Note: the PDK is modified. The flow below ran on IHP SG13G2 with a modified .lib file, in which the cells' delays, pin capacitances and power were randomly rescaled. The results are therefore not those of the original IHP SG13G2. The other PDK files (.lef, .gds, wire RC) are unchanged.

[src/rtl/eva_intr_pkg.sv]
// Shared constants, mode encodings and helpers for the EVA interrupt collector.
package eva_intr_pkg;

    localparam int OVF_W = 16;

    typedef enum logic {
        EVA_INTR_LEVEL = 1'b0,
        EVA_INTR_EDGE  = 1'b1
    } intr_mode_e;

    function automatic logic [OVF_W-1:0] sat_inc(input logic [OVF_W-1:0] v);
        return (&v) ? v : v + {{(OVF_W-1){1'b0}}, 1'b1};
    endfunction

endpackage

[src/rtl/eva_intr_fifo.sv]
// Single-clock show-ahead FIFO; pointers carry one extra wrap bit for full/empty.
module eva_intr_fifo
    import eva_intr_pkg::*;
#(
    parameter int W     = 8,
    parameter int DEPTH = 8
) (
    input  logic                     clk,
    input  logic                     rst,
    input  logic                     push,
    input  logic                     pop,
    input  logic [W-1:0]             wdata,
    output logic [W-1:0]             rdata,
    output logic                     full,
    output logic                     empty,
    output logic [$clog2(DEPTH):0]   level
);
    localparam int AW = $clog2(DEPTH);
    localparam logic [AW:0] PTR_ONE = {{AW{1'b0}}, 1'b1};

    logic [W-1:0]  mem_q [DEPTH];
    logic [W-1:0]  mem_d [DEPTH];
    logic [AW:0]   wptr_q, wptr_d, rptr_q, rptr_d;
    logic          wr_en, rd_en;

    assign empty = (wptr_q == rptr_q);
    assign full  = (wptr_q[AW] != rptr_q[AW]) && (wptr_q[AW-1:0] == rptr_q[AW-1:0]);
    assign level = wptr_q - rptr_q;
    // Zero the head when empty so the record port reads 0 out of reset.
    assign rdata = empty ? '0 : mem_q[rptr_q[AW-1:0]];

    // A push on full is still taken when the head leaves in the same cycle.
    assign rd_en = pop & ~empty;
    assign wr_en = push & (~full | rd_en);

    always_comb begin
        mem_d  = mem_q;
        wptr_d = wptr_q;
        rptr_d = rptr_q;
        if (wr_en) begin
            mem_d[wptr_q[AW-1:0]] = wdata;
            wptr_d = wptr_q + PTR_ONE;
        end
        if (rd_en) begin
            rptr_d = rptr_q + PTR_ONE;
        end
    end

    always_ff @(posedge clk) begin
        if (rst) begin
            wptr_q <= '0;
            rptr_q <= '0;
        end else begin
            wptr_q <= wptr_d;
            rptr_q <= rptr_d;
        end
    end

    always_ff @(posedge clk) begin
        mem_q <= mem_d;
    end

endmodule

[src/rtl/eva_intr_collect.sv]
// Interrupt collector: edge/level qualify, sticky pending, buffered {vec, ts} events.
// Build option EVA_INTR_TSTAMP_EN adds the timestamp counter and ts field.
module eva_intr_collect
    import eva_intr_pkg::*;
#(
    parameter int N_INTR = 32,
    parameter int DEPTH  = 8,
    parameter int TS_W   = 32
) (
    input  logic                    clk,
    input  logic                    rst,
    input  logic [N_INTR-1:0]       interrupt,
    input  logic [N_INTR-1:0]       cfg_mode,
    input  logic [N_INTR-1:0]       cfg_mask,
    input  logic [N_INTR-1:0]       clr,
    output logic [N_INTR-1:0]       pend,
    output logic                    evt_valid,
    input  logic                    evt_ready,
    output logic [N_INTR-1:0]       evt_vec,
    output logic [TS_W-1:0]         evt_ts,
    output logic [$clog2(DEPTH):0]  fifo_level,
    output logic [OVF_W-1:0]        ovf_cnt
);
`ifdef EVA_INTR_TSTAMP_EN
    typedef struct packed {
        logic [N_INTR-1:0] vec;
        logic [TS_W-1:0]   ts;
    } evt_rec_t;
`else
    typedef struct packed {
        logic [N_INTR-1:0] vec;
    } evt_rec_t;
`endif
    localparam int REC_W = $bits(evt_rec_t);

    logic [N_INTR-1:0] intr_ff_q, intr_ff_d;
    logic [N_INTR-1:0] pend_q, pend_d;
    logic [N_INTR-1:0] rise, hit;
    logic [OVF_W-1:0]  ovf_cnt_q, ovf_cnt_d;
    evt_rec_t          push_rec, head_rec;
    logic              push, pop, drop;
    logic              fifo_full, fifo_empty;

    assign rise = interrupt & ~intr_ff_q;

    // Level channels fire only while not pending, so each assertion yields one hit.
    for (genvar i = 0; i < N_INTR; i++) begin : g_lane
        assign hit[i] = cfg_mask[i] &
                        ((cfg_mode[i] == EVA_INTR_EDGE) ? rise[i] : (interrupt[i] & ~pend_q[i]));
    end

    assign push      = (|hit) & ~rst;
    assign pop       = evt_valid & evt_ready;
    assign drop      = push & fifo_full & ~pop;
    assign evt_valid = ~fifo_empty;
    assign push_rec.vec = hit;
    assign evt_vec   = head_rec.vec;
    assign pend      = pend_q;
    assign ovf_cnt   = ovf_cnt_q;

`ifdef EVA_INTR_TSTAMP_EN
    logic [TS_W-1:0] ts_cnt_q, ts_cnt_d;

    always_comb begin
        ts_cnt_d = ts_cnt_q + {{(TS_W-1){1'b0}}, 1'b1};
    end

    always_ff @(posedge clk) begin
        if (rst) ts_cnt_q <= '0;
        else     ts_cnt_q <= ts_cnt_d;
    end

    assign push_rec.ts = ts_cnt_q;
    assign evt_ts      = head_rec.ts;
`else
    assign evt_ts = {TS_W{1'b0}};
`endif

    always_comb begin
        intr_ff_d = interrupt;
        pend_d    = (pend_q & ~clr) | hit;
        ovf_cnt_d = drop ? sat_inc(ovf_cnt_q) : ovf_cnt_q;
    end

    always_ff @(posedge clk) begin
        if (rst) begin
            intr_ff_q <= '0;
            pend_q    <= '0;
            ovf_cnt_q <= '0;
        end else begin
            intr_ff_q <= intr_ff_d;
            pend_q    <= pend_d;
            ovf_cnt_q <= ovf_cnt_d;
        end
    end

    eva_intr_fifo #(
        .W     (REC_W),
        .DEPTH (DEPTH)
    ) u_fifo (
        .clk   (clk),
        .rst   (rst),
        .push  (push),
        .pop   (pop),
        .wdata (push_rec),
        .rdata (head_rec),
        .full  (fifo_full),
        .empty (fifo_empty),
        .level (fifo_level)
    );

endmodule

[config.mk]
export PLATFORM = ihp-sg13g2
export DESIGN_NAME = eva_intr_collect
export DESIGN_NICKNAME = d
export VERILOG_FILES = /design/src/rtl/eva_intr_pkg.sv /design/src/rtl/eva_intr_fifo.sv /design/src/rtl/eva_intr_collect.sv
export SDC_FILE = /design/constraint.sdc
export NUM_CORES = 1
export LEC_CHECK = 0
export BUFFER_PORTS_ARGS = -buffer_cell sg13g2_buf_1
export CAP_MARGIN = 5
export CORE_ASPECT_RATIO = 2
export CORE_UTILIZATION = 52
export DETAILED_ROUTE_END_ITERATION = 6
export GPL_ROUTABILITY_DRIVEN = 0
export LIB_FILES = /design/modified/sg13g2_stdcell_typ_1p20V_25C.lib
export PLACE_DENSITY = 0.78
export SLEW_MARGIN = 20
export SYNTH_ARGS = -nofsm -noshare
export SYNTH_HDL_FRONTEND = slang
export SYNTH_SLANG_ARGS = --single-unit
export TNS_END_PERCENT = 1
[constraint.sdc]
create_clock -name clk -period 1.1 [get_ports clk]
set_clock_uncertainty 0.05 [all_clocks]
set_input_delay 0.165 -clock clk [delete_from_list [all_inputs] [get_ports clk]]
set_output_delay 0.165 -clock clk [all_outputs]
set_load 0.01 [all_outputs]
[ihp-sg13g2_excerpts/config.mk]
# Excerpt of ihp-sg13g2/config.mk
# The design's config.mk overrides what is set with ?=.
export DONT_USE_CELLS += \
sg13g2_lgcp_1 \
sg13g2_sighold \
sg13g2_slgcp_1 \
sg13g2_dfrbp_2
export IO_PLACER_V ?= Metal2
export IO_PLACER_H ?= Metal3
export CORE_MARGIN ?= 17.5
export PLACE_DENSITY ?= 0.65
export MIN_ROUTING_LAYER    ?= Metal2
export MAX_ROUTING_LAYER    ?= Metal5
[ihp-sg13g2_excerpts/tech.lef]
# Excerpt of ihp-sg13g2/lef/sg13g2_tech.lef
LAYER Metal2
  TYPE ROUTING ;
  DIRECTION VERTICAL ;
  PITCH 0.48 ;
  WIDTH 0.20 ;
END Metal2
LAYER Metal3
  TYPE ROUTING ;
  DIRECTION HORIZONTAL ;
  PITCH 0.42 ;
  WIDTH 0.20 ;
END Metal3
LAYER Metal4
  TYPE ROUTING ;
  DIRECTION VERTICAL ;
  PITCH 0.48 ;
  WIDTH 0.20 ;
END Metal4
LAYER Metal5
  TYPE ROUTING ;
  DIRECTION HORIZONTAL ;
  PITCH 0.42 ;
  WIDTH 0.20 ;
END Metal5
# Excerpt of ihp-sg13g2/lef/sg13g2_stdcell.lef
SITE CoreSite
  CLASS CORE ;
  SIZE 0.48 BY 3.78 ;
END CoreSite
[ihp-sg13g2_excerpts/setRC.tcl]
# Excerpt of ihp-sg13g2/setRC.tcl
# kohm/um and pF/um, for estimates until the routed wires are extracted.
set_layer_rc -layer Metal2 -resistance 2.53519E-03 -capacitance 1.69121E-04
set_layer_rc -layer Metal3 -resistance 1.54329E-03 -capacitance 1.82832E-04
set_layer_rc -layer Metal4 -resistance 6.31424E-04 -capacitance 1.66454E-04
set_layer_rc -layer Metal5 -resistance 6.84051E-04 -capacitance 8.57431E-05
set_wire_rc -signal -resistance 2.07259E-03 -capacitance 1.73072E-04
set_wire_rc -clock -resistance 2.48603E-03 -capacitance 1.44812E-04
[ihp-sg13g2_excerpts/modified/cells.lib]
/* modified .lib (not the original values) */
/* Excerpt of the modified library that the flow read. It holds, for a selection of cell families,
   the type with the most total area after synthesis (run 1). It also covers part of the worst setup
   path after layout (run 1). Some of that path's arcs have their delay table, with only the index
   points near the path's slews and loads. Further tables are examples, with their first few index
   points only. Everything else is left out. */
/* /design/modified/sg13g2_stdcell_typ_1p20V_25C.lib (modified) */
library (sg13g2_stdcell_typ_1p20V_25C) {
  delay_model : table_lookup;
  capacitive_load_unit (1,pf);
  leakage_power_unit : "1pW";
  time_unit : "1ns";
  voltage_unit : "1V";
  nom_voltage : 1.2;
  power_lut_template (POWER_7x7ds1) {
    variable_1 : input_transition_time;
    variable_2 : total_output_net_capacitance;
  }
  lu_table_template (TIMING_DELAY_7x7ds1) {
    variable_1 : input_net_transition;
    variable_2 : total_output_net_capacitance;
  }
  power_lut_template (passive_POWER_7x1ds1) {
    variable_1 : input_transition_time;
  }
  cell (sg13g2_a21oi_1) {
    area : 9.072;
    cell_leakage_power : 120.201;
    pin (Y) {
      direction : "output";
      function : "!((A1*A2)+B1)";
      timing () {
        related_pin : "A1";
        timing_sense : negative_unate;
        timing_type : combinational;
        cell_rise (TIMING_DELAY_7x7ds1) {
          index_1 ("0.0186, 0.0966, 0.174");
          index_2 ("0.001, 0.0234");
          values ( \
            "0.0253315, 0.0964996", \
            "0.0392298, 0.114027", \
            "0.0468378, 0.128764" \
          );
        }
      }
    }
    pin (A1) {
      direction : "input";
      capacitance : 0.00259197;
    }
    pin (A2) {
      direction : "input";
      capacitance : 0.00262256;
    }
    pin (B1) {
      direction : "input";
      capacitance : 0.00247533;
    }
  }
  cell (sg13g2_and4_1) {
    area : 14.5152;
    cell_leakage_power : 100.26;
    pin (X) {
      direction : "output";
      function : "(A*B*C*D)";
      timing () {
        related_pin : "A";
        timing_sense : positive_unate;
        timing_type : combinational;
        cell_rise (TIMING_DELAY_7x7ds1) {
          index_1 ("0.0186, 0.0966, 0.174");
          index_2 ("0.001, 0.0234");
          values ( \
            "0.0614428, 0.106191", \
            "0.0776844, 0.122803", \
            "0.0909495, 0.136563" \
          );
        }
      }
    }
    pin (A) {
      direction : "input";
      capacitance : 0.00298591;
    }
    pin (B) {
      direction : "input";
      capacitance : 0.0031447;
    }
    pin (C) {
      direction : "input";
      capacitance : 0.0031389;
    }
    pin (D) {
      direction : "input";
      capacitance : 0.00314893;
    }
  }
  cell (sg13g2_buf_8) {
    area : 23.5872;
    cell_leakage_power : 408.687;
    pin (X) {
      direction : "output";
      function : "A";
      timing () {
        related_pin : "A";
        timing_sense : positive_unate;
        timing_type : combinational;
        cell_rise (TIMING_DELAY_7x7ds1) {
          index_1 ("0.0186, 0.0966");
          index_2 ("0.001, 0.1872, 0.312");
          values ( \
            "0.0430202, 0.0991075, 0.132885", \
            "0.0721324, 0.129125, 0.162788" \
          );
        }
      }
    }
    pin (A) {
      direction : "input";
      capacitance : 0.0107072;
    }
  }
  cell (sg13g2_dfrbpq_1) {
    area : 48.9888;
    cell_leakage_power : 347.151;
    pin (Q) {
      direction : "output";
      function : "IQ";
      timing () {
        related_pin : "CLK";
        timing_sense : non_unate;
        timing_type : rising_edge;
        cell_rise (TIMING_DELAY_7x7ds1) {
          index_1 ("0.0186, 0.0966");
          index_2 ("0.001, 0.0234, 0.039");
          values ( \
            "0.0844085, 0.11964, 0.143031", \
            "0.104697, 0.140239, 0.163692" \
          );
        }
      }
    }
    pin (CLK) {
      direction : "input";
      capacitance : 0.00310204;
      internal_power () {
        rise_power (passive_POWER_7x1ds1) {
          index_1 ("0.0186, 0.0966");
          values ( \
            "0.00938978, 0.00906142" \
          );
        }
      }
    }
    pin (D) {
      direction : "input";
      capacitance : 0.00158997;
    }
    pin (RESET_B) {
      direction : "input";
      capacitance : 0.00569706;
    }
    ff (IQ,IQN) {
      clear : "RESET_B'";
      clocked_on : "CLK";
      next_state : "D";
    }
  }
  cell (sg13g2_inv_1) {
    area : 5.4432;
    cell_leakage_power : 44.1022;
    pin (Y) {
      direction : "output";
      function : "!(A)";
      timing () {
        related_pin : "A";
        timing_sense : negative_unate;
        timing_type : combinational;
        cell_rise (TIMING_DELAY_7x7ds1) {
          index_1 ("0.0186, 0.0966, 0.174");
          index_2 ("0.001, 0.0234");
          values ( \
            "0.0133671, 0.055183", \
            "0.0258917, 0.0827964", \
            "0.0321485, 0.10467" \
          );
        }
      }
    }
    pin (A) {
      direction : "input";
      capacitance : 0.00278143;
    }
  }
  cell (sg13g2_mux2_1) {
    area : 18.144;
    cell_leakage_power : 147.803;
    pin (X) {
      direction : "output";
      function : "(!S*A0)+(S*A1)";
      timing () {
        related_pin : "A0";
        timing_sense : positive_unate;
        timing_type : combinational;
        cell_rise (TIMING_DELAY_7x7ds1) {
          index_1 ("0.0186, 0.0966, 0.174");
          index_2 ("0.001, 0.0234, 0.039");
          values ( \
            "0.0583219, 0.110455, 0.143224", \
            "0.0845385, 0.136917, 0.169757", \
            "0.102379, 0.155416, 0.188362" \
          );
        }
      }
      internal_power () {
        related_pin : "S";
        rise_power (POWER_7x7ds1) {
          index_1 ("0.0186, 0.0966");
          index_2 ("0.001, 0.0234");
          values ( \
            "0.0135244, 0.0140915", \
            "0.0133883, 0.0139266" \
          );
        }
      }
    }
    pin (A0) {
      direction : "input";
      capacitance : 0.00272494;
    }
    pin (A1) {
      direction : "input";
      capacitance : 0.00282692;
    }
    pin (S) {
      direction : "input";
      capacitance : 0.0049493;
    }
  }
  cell (sg13g2_nand2b_1) {
    area : 9.072;
    cell_leakage_power : 65.5952;
    pin (Y) {
      direction : "output";
      function : "!(!A_N*B)";
    }
    pin (A_N) {
      direction : "input";
      capacitance : 0.00235429;
    }
    pin (B) {
      direction : "input";
      capacitance : 0.00317664;
    }
  }
  cell (sg13g2_nand3b_1) {
    area : 12.7008;
    pin (Y) {
      direction : "output";
      function : "!(!A_N*B*C)";
      timing () {
        related_pin : "C";
        timing_sense : negative_unate;
        timing_type : combinational;
        cell_fall (TIMING_DELAY_7x7ds1) {
          index_1 ("0.0186, 0.0966, 0.174");
          index_2 ("0.001, 0.0234");
          values ( \
            "0.0548136, 0.178643", \
            "0.0775517, 0.206525", \
            "0.0927563, 0.230255" \
          );
        }
      }
    }
    pin (A_N) {
      direction : "input";
      capacitance : 0.00233369;
    }
    pin (B) {
      direction : "input";
      capacitance : 0.00312174;
    }
    pin (C) {
      direction : "input";
      capacitance : 0.00313933;
    }
  }
  cell (sg13g2_nor2b_1) {
    area : 9.072;
    cell_leakage_power : 66.4316;
    pin (Y) {
      direction : "output";
      function : "!(A+!B_N)";
      internal_power () {
        related_pin : "B_N";
        rise_power (POWER_7x7ds1) {
          index_1 ("0.0186, 0.0966");
          index_2 ("0.001, 0.0234");
          values ( \
            "0.0054573, 0.0056665", \
            "0.00533269, 0.00560046" \
          );
        }
      }
    }
    pin (A) {
      direction : "input";
      capacitance : 0.00353741;
    }
    pin (B_N) {
      direction : "input";
      capacitance : 0.00274178;
    }
  }
  cell (sg13g2_nor2b_2) {
    area : 12.7008;
    pin (Y) {
      direction : "output";
      function : "!(A+!B_N)";
      timing () {
        related_pin : "A";
        timing_sense : negative_unate;
        timing_type : combinational;
        cell_rise (TIMING_DELAY_7x7ds1) {
          index_1 ("0.0186, 0.0966");
          index_2 ("0.001, 0.0468, 0.078");
          values ( \
            "0.0165898, 0.0901357, 0.13883", \
            "0.0277049, 0.109211, 0.157981" \
          );
        }
      }
    }
    pin (A) {
      direction : "input";
      capacitance : 0.0068627;
    }
    pin (B_N) {
      direction : "input";
      capacitance : 0.00324337;
    }
  }
  cell (sg13g2_o21ai_1) {
    area : 9.072;
    cell_leakage_power : 136.771;
    pin (Y) {
      direction : "output";
      function : "!((A1+A2)*B1)";
      timing () {
        related_pin : "A1";
        timing_sense : negative_unate;
        timing_type : combinational;
        cell_rise (TIMING_DELAY_7x7ds1) {
          index_1 ("0.0186, 0.0966, 0.174");
          index_2 ("0.001, 0.0234, 0.039");
          values ( \
            "0.0401049, 0.134176, 0.19859", \
            "0.057209, 0.153619, 0.218203", \
            "0.0683304, 0.170259, 0.235079" \
          );
        }
      }
    }
    pin (A1) {
      direction : "input";
      capacitance : 0.00296696;
    }
    pin (A2) {
      direction : "input";
      capacitance : 0.00293973;
    }
    pin (B1) {
      direction : "input";
      capacitance : 0.00282447;
    }
  }
  cell (sg13g2_or3_1) {
    area : 12.7008;
    cell_leakage_power : 91.4423;
    pin (X) {
      direction : "output";
      function : "(A+B+C)";
      timing () {
        related_pin : "A";
        timing_sense : positive_unate;
        timing_type : combinational;
        cell_rise (TIMING_DELAY_7x7ds1) {
          index_1 ("0.0186, 0.0966, 0.174");
          index_2 ("0.001, 0.0234, 0.039");
          values ( \
            "0.0406705, 0.0832841, 0.110821", \
            "0.0664285, 0.109291, 0.136803", \
            "0.0839406, 0.127491, 0.154979" \
          );
        }
      }
    }
    pin (A) {
      direction : "input";
      capacitance : 0.00293148;
    }
    pin (B) {
      direction : "input";
      capacitance : 0.00285622;
    }
    pin (C) {
      direction : "input";
      capacitance : 0.00271548;
    }
  }
  cell (sg13g2_tiehi) {
    area : 7.2576;
    cell_leakage_power : 52.8402;
    pin (L_HI) {
      direction : "output";
      function : "1";
    }
  }
  cell (sg13g2_xnor2_1) {
    area : 14.5152;
    cell_leakage_power : 132.442;
    pin (Y) {
      direction : "output";
      function : "!(A^B)";
      timing () {
        related_pin : "B";
        timing_sense : non_unate;
        timing_type : combinational;
        cell_rise (TIMING_DELAY_7x7ds1) {
          index_1 ("0.0186, 0.0966, 0.174");
          index_2 ("0.001, 0.0234");
          values ( \
            "0.040069, 0.153178", \
            "0.0641232, 0.18379", \
            "0.079209, 0.212922" \
          );
        }
      }
    }
    pin (A) {
      direction : "input";
      capacitance : 0.00573423;
    }
    pin (B) {
      direction : "input";
      capacitance : 0.00519008;
    }
  }
}
Results with the modified .lib:
The excerpt's cells in the synthesized netlist (run 1)
{"cell": "dfrbpq_1", "n": 344, "area_um2": 16852.1}
{"cell": "mux2_1", "n": 267, "area_um2": 4844.4}
{"cell": "nor2b_1", "n": 80, "area_um2": 725.8}
{"cell": "buf_8", "n": 27, "area_um2": 636.9}
{"cell": "a21oi_1", "n": 70, "area_um2": 635.0}
{"cell": "and4_1", "n": 34, "area_um2": 493.5}
{"cell": "nand2b_1", "n": 35, "area_um2": 317.5}
{"cell": "inv_1", "n": 39, "area_um2": 212.3}
{"cell": "xnor2_1", "n": 10, "area_um2": 145.2}
{"cell": "o21ai_1", "n": 6, "area_um2": 54.4}
{"cell": "nand3b_1", "n": 2, "area_um2": 25.4}
{"cell": "or3_1", "n": 2, "area_um2": 25.4}
{"cell": "tiehi", "n": 1, "area_um2": 7.3}
{"cell": "types not in the excerpt (20)", "n": 362, "area_um2": 5162.0}
{"cell": "total", "n": 1279, "area_um2": 30137.2}

Worst setup path after layout (run 1), arc by arc
Extracted parasitics: loads include the wires, and delays are computed at the effective capacitance, not at the whole load.
{"block": "layout_launch", "kind": "reg-to-output", "launch_clock_arrival_ns": 0.2166}
{"cell": "dfrbpq_1", "pins": "CLK to Q", "edge_in_out": "rise to rise", "wire_delay_in_ns": 0.0000, "in_slew_ns": 0.0208, "fanout": 2, "output_load_pF": 0.0142, "cell_delay_ns": 0.1057}
{"cell": "xnor2_1", "pins": "B to Y", "edge_in_out": "rise to rise", "wire_delay_in_ns": 0.0003, "in_slew_ns": 0.0358, "fanout": 2, "output_load_pF": 0.0116, "cell_delay_ns": 0.0996}
{"cell": "nand3b_1", "pins": "C to Y", "edge_in_out": "rise to fall", "wire_delay_in_ns": 0.0002, "in_slew_ns": 0.1038, "fanout": 2, "output_load_pF": 0.0105, "cell_delay_ns": 0.1342}
{"cell": "buf_2", "pins": "A to X", "edge_in_out": "fall to fall", "wire_delay_in_ns": 0.0001, "in_slew_ns": 0.1042, "fanout": 2, "output_load_pF": 0.0105, "cell_delay_ns": 0.0868}
{"cell": "nor2b_2", "pins": "A to Y", "edge_in_out": "fall to rise", "wire_delay_in_ns": 0.0001, "in_slew_ns": 0.0240, "fanout": 3, "output_load_pF": 0.0371, "cell_delay_ns": 0.0754}
{"cell": "buf_8", "pins": "A to X", "edge_in_out": "rise to rise", "wire_delay_in_ns": 0.0006, "in_slew_ns": 0.0896, "fanout": 7, "output_load_pF": 0.1047, "cell_delay_ns": 0.0992}
{"cell": "buf_16", "pins": "A to X", "edge_in_out": "rise to rise", "wire_delay_in_ns": 0.0050, "in_slew_ns": 0.0513, "fanout": 8, "output_load_pF": 0.0602, "cell_delay_ns": 0.0639}
{"cell": "nor2_2", "pins": "B to Y", "edge_in_out": "rise to fall", "wire_delay_in_ns": 0.0005, "in_slew_ns": 0.0226, "fanout": 1, "output_load_pF": 0.0159, "cell_delay_ns": 0.0214}
{"cell": "buf_2", "pins": "A to X", "edge_in_out": "fall to fall", "wire_delay_in_ns": 0.0005, "in_slew_ns": 0.0214, "fanout": 1, "output_load_pF": 0.0133, "cell_delay_ns": 0.0606}
{"block": "layout_capture", "t_arrival_ns": 0.9707, "required_ns": 0.8850, "setup_slack_ns": -0.0857}

Results with the modified .lib:
==> impl_metrics.csv, run 1 <==
group,metric,value,unit
outcome,status,"complete, but fails checks",
outcome,violations,"negative setup slack",
route,num_vias,11632,
critical_path,rr_startpoint,"pend[13]",
synth,syn_area,30100,um2
timing,min_period,1.19,ns
synth,yosysUniqueCellTypes,33,
power_and_ir_drop,irDropWorstVdd,9.48,mV
synth,syn_avg_cell_area,23.6,um2
die,rows,89,
synth,synthTopCellsByCount,"dfrbpq_1, mux2_1, nor2_1, nor2b_1",
die,initial_utilization,0.527,
power_and_ir_drop,p_per_area,956,nW/um2
die,die_area,77100,um2
run,max_cap_violations,0,
timing,tightest_slew,0.244,ns
cells_and_area,fill_cells,2447,
cts,insertion_delay,0.22,ns
cts,cts_buffer_depth,3,
synth,yosys_warnings,1,
synth,synth_top_cell_area_share,0.559,
critical_path,endpoint_kind,"primary output",
critical_path,critPathLaunchType,"register",
timing,fin_crit_sh,1.08,
grt,gr-total-overflow,0,
die,ios,248,
cells_and_area,drive_above_1_share,0.119,
worst_hold_path,hp-start,"interrupt[18]",
critical_path,cp_data_required_time,0.88,ns
synth,ys.flop_type,"dfrbpq_1",
power_and_ir_drop,power.total,38.0,mW
grt,grt_max_degree,9,
cts,cts_made_buffers,52,
cells_and_area,antennaDiodeCount,0,
route,drt_wl_total,62100,um
cts,cts.clk_slew.worst_paths,0.02,ns
die,fp.dieH,375,um
cts,h-tree-depth,3,
grt,antenna_found_initial,1,
route,ant_nets,0,
synth,synth_area_leader_cell,"dfrbpq_1",
cts,clock-root-buffer,"buf_16",
critical_path,crit_path_max_fanout,8,
worst_hold_path,hold_class,"primary input to register",
critical_path,crit_type,"register to primary output",
timing,drv_fanout,0,
cells_and_area,multiInputGateArea,11500,um2
route,dr.pass1.iters,4,
timing,setup_viol,206,
power_and_ir_drop,p_leak,1140,nW
cts,cts_tree,"built",
synth,yosys.cell_count.top_type,"dfrbpq_1",
route,post_drt_wl_per_cell,29.3,um
timing,fmax,0.843,GHz
synth,syn_inst,1279,
grt,grt_pass1_vias,12311,
grt,grt_pass1_wl,92900,um
grt,grt_usage,0.106,
synth,ys_ff_latch,344,
route,drt_iter0_drc,557,
critical_path,arrival,0.97,ns
cells_and_area,final_nets,2245,
die,tap_cells,0,
timing,relSlewSlack,0.903,
place,port_buffers,215,
synth,synth-seq-area-share,0.559,
timing,setup_ws,-0.0857,ns
timing,maxSlewViolCount,0,
cells_and_area,area_growth,31.9,%
place,hpwl,47100,um
cells_and_area,regArea,16900,um2
timing,final_hold_viol_count,0,
die,die_w,205,um
critical_path,crit_start,"u_fifo.rptr_q[2]",
die,coreArea,57200,um2
timing,rsz0062_at_grt,"yes",
route,drc_errors,0,
route,via_per_inst,5.49,
synth,synth.top_cells.by_area,"dfrbpq_1, mux2_1, mux4_1",
timing,setup_tns,-8.29,ns
cts,cts.sinks,344,
[critical path, stage by stage, from the launching register on]
cell,delay (ns)
dfrbpq_1,0.11
xnor2_1,0.10
nand3b_1,0.13
buf_2,0.09
nor2b_2,0.08
buf_8,0.10
buf_16,0.06
nor2_2,0.02
buf_2,0.06
[state kept, by name, indices dropped and copies added, names as in the netlist]
register	count
pend	32
intr_ff_q	32
ovf_cnt	16
u_fifo.mem_q	256
u_fifo.rptr_q	4
u_fifo.wptr_q	4
[metrics by stage]
step | hold slack [ns] | instance area (um2) | std cells | setup slack, ns | util
after global placement | 0.109 | 35100 | 1987 | -0.444 | 0.614
after CTS | 0.000943 | 39400 | 2107 | -0.113 | 0.690
after global routing | 0.000440 | 39800 | 2117 | -0.190 | 0.695
after floorplan | 0.113 | 32900 | 1653 | -0.0179 | -
final | 0.0452 | 39800 | 2117 | -0.0857 | 0.695
after detailed placement | 0.119 | 35100 | 1987 | -0.472 | 0.614
[placed cells by master (no fill, tap or decap), types with 4 or more instances in the layout]
| master | instances |
|---|---|
| o21ai_1 | 6 |
| a21oi_2 | 6 |
| nor2b_1 | 79 |
| nor2_2 | 20 |
| nand4_1 | 10 |
| xor2_1 | 5 |
| nor4_2 | 9 |
| nand2b_1 | 35 |
| and4_1 | 32 |
| nand2_1 | 38 |
| nor4_1 | 7 |
| nor2_1 | 72 |
| nor3_1 | 4 |
| xnor2_1 | 10 |
| dfrbpq_1 | 340 |
| mux4_1 | 64 |
| buf_8 | 48 |
| buf_1 | 347 |
| tielo | 32 |
| mux2_1 | 267 |
| a21oi_1 | 64 |
| buf_2 | 63 |
| and4_2 | 5 |
| dfrbpq_2 | 4 |
| buf_16 | 66 |
| nand3_1 | 8 |
| inv_1 | 38 |
| tiehi | 344 |
| buf_4 | 25 |
| dlygate4sd3_1 | 56 |
[final timing paths]
check        depth (start not counted)  slack (ns)                 to
max                                  8       -0.09        evt_vec[22]
min reg2reg                          2        0.13        ovf_cnt[13]
min                                  3        0.05      intr_ff_q[18]
max reg2reg                         12       -0.08  u_fifo.mem_q[134]
[final cells by class]
cell class	count	area share
clock buffer	57	0.0650
inverter	39	0.00548
tie	376	0.0686
sequential	344	0.424
timing repair buffer	548	0.149
multi-input combinational	753	0.288
[cells by family after synthesis]
kind of cell,synth area share
and+or+nand+nor,0.101
DFF,0.559
other,0.000482
xor gates and xnor gates,0.00722
AOI/OAI and AO/OA,0.0238
muxes,0.242
buffers and inverters,0.0662
[routing by layer]
layer	GRT usage	vias to the layer above	routed length (um)
Metal1	-	6120	-
Metal2	0.296	5312	37500
Metal3	0.141	198	23200
Metal4	0.00242	2	1380
Metal5	0	-	8
[report_power, final]
group	total, mW	switching, mW	internal [mW]
sequential	16.7	0.538	16.2
clock	14.5	4.18	10.3
combinational	6.77	2.16	4.61
[what timing repair did]
action	CTS	global route
setup buffers	15	4
gates resized for setup	155	34
hold buffers	50	6
hold endpoints to repair	50	6
setup endpoints to repair	311	309
cloned	0	0
pin swaps	28	13
No activity file was read; power rests on OpenSTA's default activity.
==> run 2: changes to the inputs <==
--- a/config.mk
+++ b/config.mk
@@ -5,6 +5,7 @@
 export SDC_FILE = /design/constraint.sdc
 export NUM_CORES = 1
 export LEC_CHECK = 0
+export ABC_AREA = 1
 export BUFFER_PORTS_ARGS = -buffer_cell sg13g2_buf_1
 export CAP_MARGIN = 5
 export CORE_ASPECT_RATIO = 2
Results with the modified .lib:
==> impl_metrics.csv, run 2 <==
group,metric,value,unit
synth,synthTopCellsByCount,"nor2_1, a21oi_1, inv_1, dfrbpq_1, buf_1",
grt,grt_pass1_wl,110000,um
run,max_cap_violations,0,
critical_path,rr_startpoint,"pend[0]",
die,fp.dieH,382,um
critical_path,arrival,0.92,ns
power_and_ir_drop,p_leak,1130,nW
timing,holdWs,0.0408,ns
synth,ys.flop_type,"dfrbpq_1",
critical_path,critPathLaunchType,"register",
timing,tightest_slew,0.205,ns
cells_and_area,regMostFlops,"u_fifo.mem_q",
cts,cts.sinks,344,
grt,grt_pass1_vias,15893,
place,dp_cells,2861,
critical_path,crit_path_max_fanout,7,
grt,gr-total-overflow,0,
route,num_vias,16276,
synth,syn_inst,2092,
cells_and_area,post-route-util,0.707,
cts,cts_buffer_depth,3,
route,via_per_inst,5.45,
critical_path,endpoint_kind,"primary output",
route,drc_errors,0,
cells_and_area,drive_above_1_share,0.122,
critical_path,crit_type,"register to primary output",
cells_and_area,fin_cells,2986,
power_and_ir_drop,power_frac_comb,0.137,
power_and_ir_drop,swShare,0.207,
cells_and_area,final_common_cell,"nor2_1",
cells_and_area,fill_cells,2698,
die,ios,248,
route,ant_nets,0,
cells_and_area,layout_common_cells,"nor2_1, buf_1, a21oi_1",
cts,h-tree-depth,3,
cells_and_area,multiInputGateArea,11200,um2
die,die_area,79600,um2
die,die_w,208,um
outcome,status,"complete, but fails checks",
critical_path,regToRegSetupSlack,0,ns
synth,yosysUniqueCellTypes,29,
timing,rsz0062_at_grt,"yes",
cts,clock-root-buffer,"buf_16",
worst_hold_path,hold_class,"primary input to register",
cts,cts_made_buffers,52,
synth,synth-seq-area-share,0.539,
synth,yosys_warnings,1,
route,dr.pass1.iters,5,
synth,synth.top_cells.by_area,"dfrbpq_1, nor2_1, a21oi_1",
place,port_buffers,215,
grt,antenna_found_initial,0,
synth,syn_area,31300,um2
power_and_ir_drop,irDropWorstVdd,17.9,mV
die,coreArea,59400,um2
grt,grt_usage,0.118,
die,initial_utilization,0.526,
cells_and_area,final_nets,3114,
cells_and_area,largest_reg_flops,256,
route,drt_wl_total,71600,um
synth,synth_top_cell_area_share,0.539,
timing,setup_tns,-0.585,ns
timing,min_period,1.14,ns
route,drt_iter0_drc,1076,
cells_and_area,antennaDiodeCount,0,
synth,yosys.cell_count.top_type,"nor2_1",
timing,drv_fanout,0,
cells_and_area,area_growth,34.3,%
cells_and_area,regArea,16900,um2
route,post_drt_wl_per_cell,24.0,um
cts,insertion_delay,0.22,ns
synth,synth_area_leader_cell,"dfrbpq_1",
power_and_ir_drop,p_sw,7.57,mW
timing,relSlewSlack,0.918,
place,hpwl,54800,um
timing,fmax,0.880,GHz
cts,cts_tree,"built",
grt,grt_max_degree,9,
power_and_ir_drop,internal_power,29.0,mW
timing,setup_ws,-0.0361,ns
die,rows,91,
timing,fin_crit_sh,1.03,
die,tap_cells,0,
timing,final_hold_viol_count,0,
synth,syn_avg_cell_area,14.9,um2
power_and_ir_drop,clkPwrFrac,0.399,
power_and_ir_drop,seqPwrFrac,0.464,
power_and_ir_drop,p_per_area,872,nW/um2
synth,ys_ff_latch,344,
critical_path,crit_start,"u_fifo.rptr_q[0]",
timing,setup_viol,32,
cts,cts.clk_slew.worst_paths,0.02,ns
worst_hold_path,hp-start,"interrupt[17]",
critical_path,cp_data_required_time,0.88,ns
power_and_ir_drop,power.total,36.6,mW
timing,maxSlewViolCount,0,
outcome,violations,"negative setup slack",
run 2: cell count changes after synthesis, moves of 33 or more:
cell      previous run  this run
and2_1               0        33
and4_1              34         1
nand2b_1            35         0
nor2_1              90       460
nor4_1              13        51
mux2_1             267         0
mux4_1              64         0
nor3_1               5        70
o21ai_1              6        65
a21oi_1             70       363
nor3_2               0        33
inv_1               39       354
run 2: final timing paths:
check,to,cells after the start
worst max-delay path,evt_vec[12],9
worst min-delay path,intr_ff_q[17],3
worst max register to register,u_fifo.mem_q[235],16
worst min register to register,u_fifo.mem_q[234],2
run 2: power groups by stage:
stage / logic, mW / clock network, mW / registers (mW)
final: 5.02 / 14.6 / 17.0
after CTS: 4.81 / 14.7 / 17.0
after floorplan: 2.59 / 0 / 16.9
after detailed placement: 4.24 / 0 / 17.0
after global routing: 5.57 / 15.1 / 17.1
after global placement: 4.05 / 0 / 17.0
run 2: timing repair:
item	in CTS	in global routing
pin swaps	8	13
endpoints found under the setup margin	304	294
hold endpoints to repair	50	0
hold buffers	50	0
setup buffers	9	9
resized for setup	141	55
run 2: routing by layer:
metal | wire length (um) | GRT usage
Metal2 | 39000 | 0.317
Metal3 | 27500 | 0.161
Metal4 | 5160 | 0.00935
Metal5 | 15 | 0
run 2: metrics by stage:
step	instance area [um2]	setup slack, ns
after floorplan	34000	0.131
after global placement	37500	-0.254
after detailed placement	37500	-0.378
after CTS	41600	-0.0713
after global routing	42000	-0.117
final	42000	-0.0361
run 2: critical path, cell delays in order, from the launching register on:
cell and delay, ns:
dfrbpq_2 0.13, inv_4 0.03, nor2_2 0.02, nor2_2 0.04
nand3_1 0.12, nor2_2 0.09, buf_16 0.09, buf_1 0.08
nor3_2 0.02, buf_2 0.07
run 2: cell type report:
cell class / count / share of cell area
flip-flops and latches: 344 / 0.401
multi-input cells: 1240 / 0.267
repair buffers: 611 / 0.158
tie cells: 376 / 0.0650
clock buffers: 57 / 0.0616
inverters: 358 / 0.0473
run 2: cell families after synthesis:
| family | after synthesis | share of synthesized area |
|---|---|---|
| AND/OR/NAND/NOR | 784 | 0.213 |
| buffers and inverters | 506 | 0.113 |
| AO/OA/AOI/OAI | 446 | 0.130 |
| flip-flops | 344 | 0.539 |
| XOR/XNOR | 10 | 0.00464 |
| other | 2 | 0.000464 |
